File: config.mk
export PLATFORM = ihp-sg13g2
export DESIGN_NAME = note_sequencer
export DESIGN_NICKNAME = d
export VERILOG_FILES = /design/src/rtl/note_sequencer.sv
export SDC_FILE = /design/constraint.sdc
export NUM_CORES = 1
export LEC_CHECK = 0
export ABC_AREA = 1
export BUFFER_PORTS_ARGS = -buffer_cell sg13g2_buf_2
export CORE_MARGIN = 24
export CORE_UTILIZATION = 50
export CTS_CLUSTER_SIZE = 4
export DETAILED_ROUTE_END_ITERATION = 8
export GPL_ROUTABILITY_DRIVEN = 1
export PLACE_DENSITY = 0.76
export SKIP_LAST_GASP = 1
export SLEW_MARGIN = 20
export SYNTH_ARGS = -nofsm -noshare
export SYNTH_HDL_FRONTEND = slang
export SYNTH_SLANG_ARGS = --single-unit
File: constraint.sdc
create_clock -name clk -period 1.15 [get_ports clk]
set_input_delay 0.115 -clock clk [delete_from_list [all_inputs] [get_ports clk]]
set_output_delay 0.115 -clock clk [all_outputs]
set_load 0.005 [all_outputs]
File: src/rtl/note_sequencer.sv
// Song sequencer: walks a combinational note ROM and writes each note into the tone
// generator's note register, holding it for its duration in beats (TICK_DIV clocks each).
module note_sequencer #(
  parameter int NUM_NOTES = 16,
  parameter int ADDR_W    = 4,
  parameter int DUR_W     = 8,
  parameter int TICK_DIV  = 4
) (
  input  logic              clk,
  input  logic              rst,
  input  logic              play,
  input  logic              pause,
  input  logic              stop,
  input  logic              loop,
  output logic [ADDR_W-1:0] rom_addr,
  input  logic [7:0]        rom_note,
  input  logic [DUR_W-1:0]  rom_dur,
  output logic              reg_en,
  output logic [7:0]        reg_d,
  output logic              busy,
  output logic              done
);

  localparam int TW = (TICK_DIV > 1) ? $clog2(TICK_DIV) : 1;
  localparam logic [TW-1:0]     TICK_LAST = TW'(TICK_DIV - 1);
  localparam logic [ADDR_W-1:0] IDX_LAST  = ADDR_W'(NUM_NOTES - 1);

  typedef enum logic [1:0] {IDLE, LOAD, HOLD, DONE} state_t;

  state_t            state;
  logic [ADDR_W-1:0] idx;
  logic [TW-1:0]     tick;
  logic [DUR_W-1:0]  beat;

  logic marker, load_last, hold_last, expire, song_end, wrap, finish;

  // A note of one beat with TICK_DIV=1 lasts only its LOAD cycle, so it can expire there.
  assign marker    = (state == LOAD) && (rom_dur == '0);
  assign load_last = (state == LOAD) && (TICK_DIV == 1) && (rom_dur == DUR_W'(1));
  assign hold_last = (state == HOLD) && !pause && (tick == TICK_LAST) && (beat == DUR_W'(1));
  assign expire    = load_last || hold_last;
  assign song_end  = marker || (expire && (idx == IDX_LAST));
  assign wrap      = song_end && loop && (idx != '0);
  assign finish    = song_end && !wrap;

  assign rom_addr = idx;
  assign busy     = rst && ((state == LOAD) || (state == HOLD));
  assign done     = rst && (state == DONE);

  always_comb begin
    reg_en = 1'b0;
    reg_d  = 8'h00;
    if (!rst) begin
      reg_en = 1'b0;
    end else if (stop) begin
      reg_en = 1'b1;
    end else if ((state == LOAD) && !marker) begin
      reg_en = 1'b1;
      reg_d  = rom_note;
    end else if (finish) begin
      reg_en = 1'b1;
    end else if (state == HOLD) begin
      reg_d = rom_note;
    end
  end

  always_ff @(posedge clk or negedge rst) begin
    if (!rst) begin
      state <= IDLE;
      idx   <= '0;
      tick  <= '0;
      beat  <= '0;
    end else if (stop) begin
      state <= IDLE;
      idx   <= '0;
      tick  <= '0;
      beat  <= '0;
    end else begin
      case (state)
        IDLE, DONE: begin
          if (play && !pause) begin
            state <= LOAD;
            idx   <= '0;
          end
        end
        LOAD, HOLD: begin
          if (marker || expire) begin
            if (!song_end) begin
              idx   <= idx + ADDR_W'(1);
              state <= LOAD;
            end else if (wrap) begin
              idx   <= '0;
              state <= LOAD;
            end else begin
              state <= DONE;
            end
          end else if (state == LOAD) begin
            // The LOAD cycle is the first tick of the first beat.
            if (TICK_DIV == 1) begin
              tick <= '0;
              beat <= rom_dur - DUR_W'(1);
            end else begin
              tick <= TW'(1);
              beat <= rom_dur;
            end
            state <= HOLD;
          end else if (!pause) begin
            if (tick == TICK_LAST) begin
              tick <= '0;
              beat <= beat - DUR_W'(1);
            end else begin
              tick <= tick + TW'(1);
            end
          end
        end
        default: state <= IDLE;
      endcase
    end
  end

endmodule

==> Word level (Yosys, flattened, before mapping) <==
Index checks and enable logic that the tools add are counted.
W data, S select, Z words.
{ "word_totals": {"register_bits": 16, "latch_bits": 0, "mem_bits_rw": 0, "mem_bits_ro": 0, "elab_cells": 82, "n_memories": 0} }
{ "op_classes": {"add_sub_neg": 3, "multipliers": 0, "n_div": 0, "order_cmp": 0, "eq_ne": 12, "n_shift": 0, "mux": 34, "n_bitwise": 0, "reduce_logical": 29} }
{ "op_table": {"columns": ["cell", "n"], "rows": [
  ["$mux W8", 11],
  ["$mux W2", 12],
  ["$mux W4", 5],
  ["$logic_and A1 B1 Y1", 12],
  ["$eq A8 B1 Y1 const B", 1],
  ["$logic_not A8 Y1", 1],
  ["$ne A4 B4 Y1 const B", 2],
  ["$pmux W4 S2", 1],
  ["$sub A8 B1 Y8 const B", 1],
  ["$eq A2 B2 Y1 const B", 3],
  ["$ne A3 B3 Y1 const B", 2],
  ["$reduce_and A3 Y1", 2],
  ["$add A4 B1 Y4 const B", 1],
  ["$eq A4 B4 Y1 const B", 1],
  ["$mux W1", 4],
  ["$pmux W2 S2", 1],
  ["$reduce_and A4 Y1", 1],
  ["$reduce_bool A4 Y1", 1],
  ["$reduce_or A2 Y1", 2],
  ["$logic_not A1 Y1", 3],
  ["$logic_or A1 B1 Y1", 3],
  ["$ne A3 B1 Y1 const B", 1],
  ["$reduce_bool A3 Y1", 1],
  ["$add A2 B1 Y2 const B", 1],
  ["5 further kinds", 5]
]} }

==> Logic depth before layout (Yosys ltp) <==
Gate-level depths: netlist of run 1.
{ "logic_depth": {"word_depth": 14, "mapped_depth": 12} }

==> Worst setup path before layout of run 1 <==
OpenSTA, ideal clock, no wires.
{ "synth_timing": {"path_kind": "flip-flop to flip-flop", "startpoint": "register state[0]", "endpoint": "register beat[1]", "setup_ps": 126, "t_arrival_ps": 855, "slack_ps": 168, "path_stages_with_launch": 11, "path_buffers": 2, "synth_period_minus_slack_ps": 982, "path_cell_list": "dfrbpq_1 > inv_4 > nor2_2 > buf_8 > nor2_2 > nand2_1 > nand2_2 > nor2b_2 > buf_8 > nand2_1 > o21ai_1"} }
{ "synth_via": {"elab_chain_cells": 7} }
{ "synth_lines": {"columns": ["item", "line_no", "source"], "rows": [
  ["start: declaration", "30", "state_t state;"],
  ["start signal: assignment", "69", "state <= IDLE;"],
  ["start signal: assignment", "74", "state <= IDLE;"],
  ["start signal: assignment", "82", "state <= LOAD;"],
  ["$eq A2 B2 Y1", "40, 79", null],
  ["$logic_and A1 B1 Y1 (3 in a row)", "40", "assign hold_last = (state == HOLD) && !pause && (tick == TICK_LAST) && (beat == DUR_W'(1));"],
  ["$logic_or A1 B1 Y1", "87", "if (marker || expire) begin"],
  ["$ne A2 B2 Y1 (no line)", null, null],
  ["$reduce_and A4 Y1 (no line)", null, null],
  ["end signal: assignment", "101", "beat <= rom_dur - DUR_W'(1);"],
  ["end signal: assignment", "104", "beat <= rom_dur;"],
  ["end signal: assignment", "110", "beat <= beat - DUR_W'(1);"],
  ["end: declaration", "33", "logic [DUR_W-1:0] beat;"]
]} }
Parallel ways exist; a longest one is shown, timed or not. The select of a mux whose other input is x is not followed.
A chain may end at the register's enable or synchronous reset.

==> Worst setup path in the final report of run 1 <==
{ "layout_timing": {"startpoint": "register state[0]", "endpoint": "output reg_d[3]"} }
{ "layout_via": {"elab_chain_cells": 14} }
{ "layout_lines": {"columns": ["item", "line_no", "source"], "rows": [
  ["$eq A2 B2 Y1", "40, 62", null],
  ["$logic_and A1 B1 Y1 (3 in a row)", "40", null],
  ["$logic_and A1 B1 Y1", "42", "assign song_end = marker || (expire && (idx == IDX_LAST));"],
  ["$logic_or A1 B1 Y1", "42", null],
  ["$logic_and A1 B1 Y1 (2 in a row)", "43", "assign wrap = song_end && loop && (idx != '0);"],
  ["$logic_not A1 Y1", "44", "assign finish = song_end && !wrap;"],
  ["$logic_and A1 B1 Y1", "44", null],
  ["$mux W8", "60", "end else if (finish) begin"],
  ["$mux W8 (*)", "57", "end else if ((state == LOAD) && !marker) begin"],
  ["$mux W8 (*)", "55", "end else if (stop) begin"],
  ["$mux W8 (*)", "53", "if (!rst) begin"],
  ["end: declaration", "19", "output logic [7:0] reg_d,"]
]} }
Every way passes the cells marked *; elsewhere a longest branch is shown, timed or not.

==> metrics.txt, run 1 <==
status finished, violations left; failing checks setup timing; first-pass GRT wire length between 8 and 9 mm; Layout area overhead 37.60%; total power ~0.0026 W; top routing layer in use Metal4; deepest clock path buffer count 2; Die Area 0.01350 mm^2; Routed WL between 5 and 6 mm; YS warnings 1; Die X about 120 um; Nets 313; Placer Congestion about 0.49; Final WS setup -0.1011 ns; detailed placer's ending HPWL 4.287 mm; RSZ-0062 raised after global routing true; Well Taps 0; vias in the first global route roughly 1,500; fin crit period 1.251 ns; worst-path fanout max 8; hold path start rom_dur[0]; # DRC 0; Fill cells 214; wire per inst 20.49 um; CP endpoint reg_d[3]; cell taking the most area after synthesis dfrbpq_1; drt first pass iters 4; largest net degree at the start of global routing 9; antenna cell count 0; Mapped Nets 223; hold buffers post-CTS 0; Clock Sinks 16; final hold slack 0.1872 ns; DRT iter0 DRCs 119; Sequential Area around 800 um^2; Antenna Nets Post-Route 0; Pleak 93.72 nW; mean area per synthesized cell 11.57 um^2; worst min path class in -> reg; vias 1,573; DR WL Metal3 about 2.3 mm; initial antenna violation count 0; top cell type's share of synthesized area 33.70%; Crit Path Category reg -> out; DR WL Metal4 about 290 um; IO buf count 36; final hold vios 0; CP Launch Type flop; Critical Path Start state[0]; Clock transition at path regs 0.05 ns; Cells after DPL 250; Worst slew margin 87.83%; WL Metal2 around 3.3 mm; core area 0.004380 mm^2; CTS root buffer buf_2; DR vias/cell around 5.4; FF+latch count, synth 16; WP data required 1.03 ns; area of the mapped netlist 0.002326 mm^2; CTS buffer count 5; R2R cell count 13; CTS tree done; sequential cell area fraction in the yosys report 33.70%; non-filler instance count after layout 289; row count 17; final setup fails 15; reg2reg start state[0]; Worst Tran Pin Value 0.3050 ns; area of the multi-input gates 0.001452 mm^2; worst-skew pair later-pin latency about 0.19 ns; CP endpoint kind output pin; H-tree depth 2; Layout Skew ~0.009 ns; Worst Setup Slack post-DPL 0.03943 ns; fraction of layout cells with a size suffix above 1 about two fifths; Post-Syn Instances 201; total track usage 5.784%; Synth cell types 23; Power Density 806.1 mW/mm^2; Final Cycle Share 108.8%; max-slew violation count 0; die height 116.2 um; pins over their fanout limit 0; crit path DAT 1.14 ns; Reg-to-Reg End rom_addr[3]; initial core utilization between 50% and 60%; synth top area cells dfrbpq_1 (34%), nand2_1 (17%), a21oi_1 (8.6%); reg2reg setup slack -0.09 ns; Congestion Overflow GR 0; worst vdd ir roughly 13,000 uV; max-cap violations 0; Max Clk Rate 799.3 MHz; # IOs 37
-- layout make-up --
class	count	share of cell area, %
multi-input cells	156	45.35
flip-flops and latches	16	25.11
repair buffers	86	23.13
inverters	26	4.989
clock buffers	5	1.417
-- repair_timing --
item                       in CTS  in global routing
pin swaps                       4                  7
setup buffers                  29                  9
setup endpoints to repair       9                 26
gates resized for setup        22                 27
-- how the worst min path moves through the flow --
stage,endpoint,slack [ns],cells after the start
finish,beat[0],0.19,5
global route,beat[0],0.17,5
global placement,tick[1],0.28,2
CTS,beat[1],0.18,5
floorplan,beat[0],0.21,0
detailed placement,tick[1],0.29,2
-- synthesized netlist by cell type, drive strengths merged --
cell and number:
inv 26, dfrbpq 16, a21oi 22, nor2b 3, a22oi 3, nand2 62
nand2b 5, and2 1, xnor2 1, nor3 6, buf 3, nor2 33
xor2 1, o21ai 13, nand3 6
-- critical path: stages (launching register included) --
cell and delay (ns):
dfrbpq_2 0.21, inv_4 0.03, nor2_2 0.06, nand2b_2 0.07, inv_2 0.04, nand2_2 0.07, nand2b_1 0.06, nand3_1 0.12
nand2_2 0.11, a21oi_1 0.08, buf_2 0.09
-- layout by cell type (no fill, tap or decap) --
cell,instances
buf_1,44
buf_2,43
nand2_1,42
nand2_2,20
inv_1,20
nor2_1,19
a21oi_1,18
nor2_2,14
o21ai_1,13
dfrbpq_2,11
nand3_1,6
dfrbpq_1,5
nor3_2,4
inv_2,4
a21oi_2,4
nand2b_1,3
a22oi_1,3
inv_4,2
nand2b_2,2
nor2b_2,2
nor3_1,2
buf_8,2
buf_4,2
nor2b_1,1
and2_1,1
xnor2_1,1
xor2_1,1
-- layer usage --
layer / vias up / global-route usage, %
Metal3: 57 / 8.528
Metal1: 825 / -
Metal4: 0 / 0
Metal2: 691 / 15.45
Metal5: - / 0
-- power breakdown --
| part | internal [W] | switching, W | total, W |
|---|---|---|---|
| clock | 0.0000860 | 0.000130 | 0.000216 |
| sequential | 0.00103 | 0.0000976 | 0.00113 |
| combinational | 0.000523 | 0.000715 | 0.00124 |
| total | 0.00164 | 0.000942 | 0.00258 |
-- through the flow --
| stage | utilization, % | cell area (um^2) | setup TNS, ns |
|---|---|---|---|
| finish | 73.07 | 3201 | -1.225 |
| global route | 73.07 | 3201 | -3.023 |
| CTS | 69.43 | 3041 | -1.117 |
| detailed placement | 62.01 | 2716 | 0 |
| global placement | 62.01 | 2716 | 0 |
| floorplan | - | 2326 | 0 |
-- registers in the layout (all words and copies together) (netlist names) --
signal and flops:
beat 8, rom_addr 4, tick 2, state 2
-- kinds of logic (layout without fill, tap and decap cells) --
group,Yosys count,after routing,synth area share [%]
and+or+nand+nor,116,116,40.95
AOI/OAI and AO/OA,38,38,15.05
buffers and inverters,29,117,9.049
DFF,16,16,33.70
xor gates and xnor gates,2,2,1.248
Power figures use the tool's default switching activity.
==> run 2: changes to the inputs <==
--- a/config.mk
+++ b/config.mk
@@ -13,4 +13,5 @@
 export DETAILED_ROUTE_END_ITERATION = 8
 export GPL_ROUTABILITY_DRIVEN = 1
+export GPL_TIMING_DRIVEN = 0
 export PLACE_DENSITY = 0.76
 export SKIP_LAST_GASP = 1
==> constraint.sdc (replaced) <==
create_clock -name clk -period 1.15 [get_ports clk]
set_input_delay 0.23 -clock clk [delete_from_list [all_inputs] [get_ports clk]]
set_output_delay 0.23 -clock clk [all_outputs]
set_load 0.005 [all_outputs]
==> run 2 against run 1 <==
Net effect: largest power group unchanged; die area did not move; clock skew fell by 0.0047 ns; non-clock buffer count fell by 20; cell count fell by 6.9%; power fell by 3.0%; the flow still finishes with violations (setup timing); combinational power fell by 6%; critical path depth did not move; final area fell by 4.1%; clock-buffer cell count did not move; worst setup slack got worse by 0.22 ns; global-route usage barely moved.
==> metrics.txt, run 2 (same netlist as run 1, synthesis figures left out) <==
fraction of layout cells with a size suffix above 1 37.17% (was 38.06%); Congestion Overflow GR 0 (unchanged); Worst slew margin 91.51% (was 87.83%); # DRC 0 (unchanged); initial core utilization 53.11% (unchanged); H-tree depth 2 (unchanged); total power 0.002504 W (was 0.002580 W); row count 17 (unchanged); Max Clk Rate 680.6 MHz (was 799.3 MHz); reg2reg setup slack -0.10 ns (was -0.09 ns); pins over their fanout limit 0 (unchanged); initial antenna violation count 0 (unchanged); Power Density 815.5 mW/mm^2 (was 806.1 mW/mm^2); largest net degree at the start of global routing 9 (unchanged); deepest clock path buffer count 2 (unchanged); DR WL Metal4 289 um (was 288 um); Die X 116.2 um (unchanged); CTS root buffer buf_2 (unchanged); Nets 293 (was 313); Fill cells 234 (was 214); max FFs per register 8 (unchanged); Antenna Nets Post-Route 0 (unchanged); worst-skew pair later-pin latency 0.19 ns (about the same); worst min path class in -> async (was in -> reg); worst vdd ir 16,710 uV (was 13,490 uV); die height 116.2 um (unchanged); Well Taps 0 (unchanged); R2R cell count 13 (unchanged); vias 1,471 (was 1,573); wire per inst 21.42 um (was 20.49 um); failing checks setup timing (unchanged); CTS buffer count 5 (unchanged); worst-path fanout max 8 (unchanged); final hold vios 0 (unchanged); hold buffers post-CTS 0 (unchanged); Final Cycle Share 127.8% (was 108.8%); RSZ-0062 raised after global routing true (unchanged); first-pass GRT wire length 9.007 mm (was 8.812 mm); DR WL Metal3 2.219 mm (was 2.326 mm); setup TNS -3.214 ns (was -1.225 ns); top routing layer in use Metal4 (unchanged); Reg-to-Reg End beat[5] (was rom_addr[3]); # IOs 37 (unchanged); max-slew violation count 0 (unchanged); core area 0.004380 mm^2 (unchanged); detailed placer's ending HPWL 4.377 mm (was 4.287 mm); Clock transition at path regs 0.05 ns (about the same); Sequential Area 794.7 um^2 (was 803.8 um^2); reg2reg start state[0] (unchanged); max-cap violations 0 (unchanged); WL Metal2 3.253 mm (was 3.308 mm); Worst Tran Pin Value 0.2129 ns (was 0.3050 ns); Die Area 0.01350 mm^2 (unchanged); Clock Sinks 16 (unchanged); Placer Congestion 0.4913 (was 0.4918); total track usage 5.814% (was 5.784%); CP endpoint kind output pin (unchanged); Layout Skew 0.004163 ns (was 0.008888 ns); Core Util, Final 70.09% (was 73.07%); fin crit period 1.469 ns (was 1.251 ns); drt first pass iters 4 (unchanged); DRT iter0 DRCs 105 (was 119); CTS tree done (unchanged); DR vias/cell 5.468 (was 5.443); IO buf count 36 (unchanged); Crit Path Category reg -> out (unchanged); WP data required 0.92 ns (was 1.03 ns); final setup fails 21 (was 15); Layout area overhead 31.98% (was 37.60%); Routed WL 5.762 mm (was 5.923 mm); status finished, violations left (unchanged); Final WS setup -0.3194 ns (was -0.1011 ns); crit path DAT 1.24 ns (was 1.14 ns); register with the most flip-flops beat (unchanged); Pleak 99.66 nW (was 93.72 nW); most common cell after layout, fill and taps aside nand2_1 (was buf_1); CP Launch Type flop (unchanged); final hold slack 0.2350 ns (was 0.1872 ns); vias in the first global route 1,457 (was 1,476); area of the multi-input gates 0.001415 mm^2 (was 0.001452 mm^2); most frequent cells in the layout nand2_1 (48), buf_2 (45), inv_1 (21) (was buf_1 (44), buf_2 (43), nand2_1 (42)); antenna cell count 0 (unchanged)
run 2: changes by cell type in the layout (fill, tap and decap cells not counted), moves of 4 or more:
| cell | before | now |
|---|---|---|
| dfrbpq_1 | 5 | 10 |
| nand2_1 | 42 | 48 |
| buf_8 | 2 | 6 |
| dfrbpq_2 | 11 | 6 |
| nand2_2 | 20 | 14 |
| buf_1 | 44 | 19 |
run 2: how the worst max path moves through the flow:
stage                     slack (ns)  depth (start not counted)        from        to
after floorplan                 0.09                          8  rom_dur[1]  reg_d[0]
after global placement         -0.23                         10  rom_dur[1]  reg_d[6]
after detailed placement       -0.55                          8         rst  reg_d[0]
after CTS                      -0.26                         10    state[0]  reg_d[6]
after global routing           -0.44                         10    state[0]  reg_d[4]
final                          -0.32                         10    state[0]  reg_d[4]
run 2: metrics by stage:
stage | cell area [um^2] | cells | worst slack [ns]
after floorplan | 2326 | 201 | 0.09118
after global placement | 2653 | 237 | -0.2272
after detailed placement | 2696 | 243 | -0.5452
after CTS | 2996 | 269 | -0.2593
after global routing | 3070 | 269 | -0.4382
final | 3070 | 269 | -0.3194
run 2: per-layer routing:
metal   global-route usage (%)  vias up
Metal1                       -      786
Metal2                   15.18      648
Metal3                   8.606       37
Metal4                  0.3077        0
Metal5                       0        -
run 2: where the power goes:
group / switching, W / total [W] / internal (W)
Sequential: 0.000111 / 0.00113 / 0.00102
Combinational: 0.000649 / 0.00116 / 0.000514
Clock: 0.000127 / 0.000213 / 0.0000860
Total: 0.000887 / 0.00250 / 0.00162
run 2: area by class of cell:
type | instances | area share [%]
Buffer | 3 | 1.773
Multi-Input combinational cell | 156 | 46.10
Inverter | 26 | 5.142
Clock buffer | 5 | 1.478
Sequential cell | 16 | 25.89
Timing Repair Buffer | 63 | 19.62
run 2: critical path: stages (launching register included):
cell and delay [ns]:
dfrbpq_2 0.21, inv_4 0.03, nor2_2 0.08, nand2b_2 0.08, inv_2 0.05, nand2_2 0.07, nand2b_1 0.07, nand3_1 0.13
nand2_2 0.13, a21oi_1 0.10, buf_2 0.11
run 2: repair_timing:
| item | 4_1_cts | 5_1_grt |
|---|---|---|
| resized for setup | 29 | 11 |
| setup buffers | 23 | 11 |
| endpoints found under the setup margin | 27 | 26 |
| cloned | 0 | 0 |
| pin swaps | 6 | 7 |
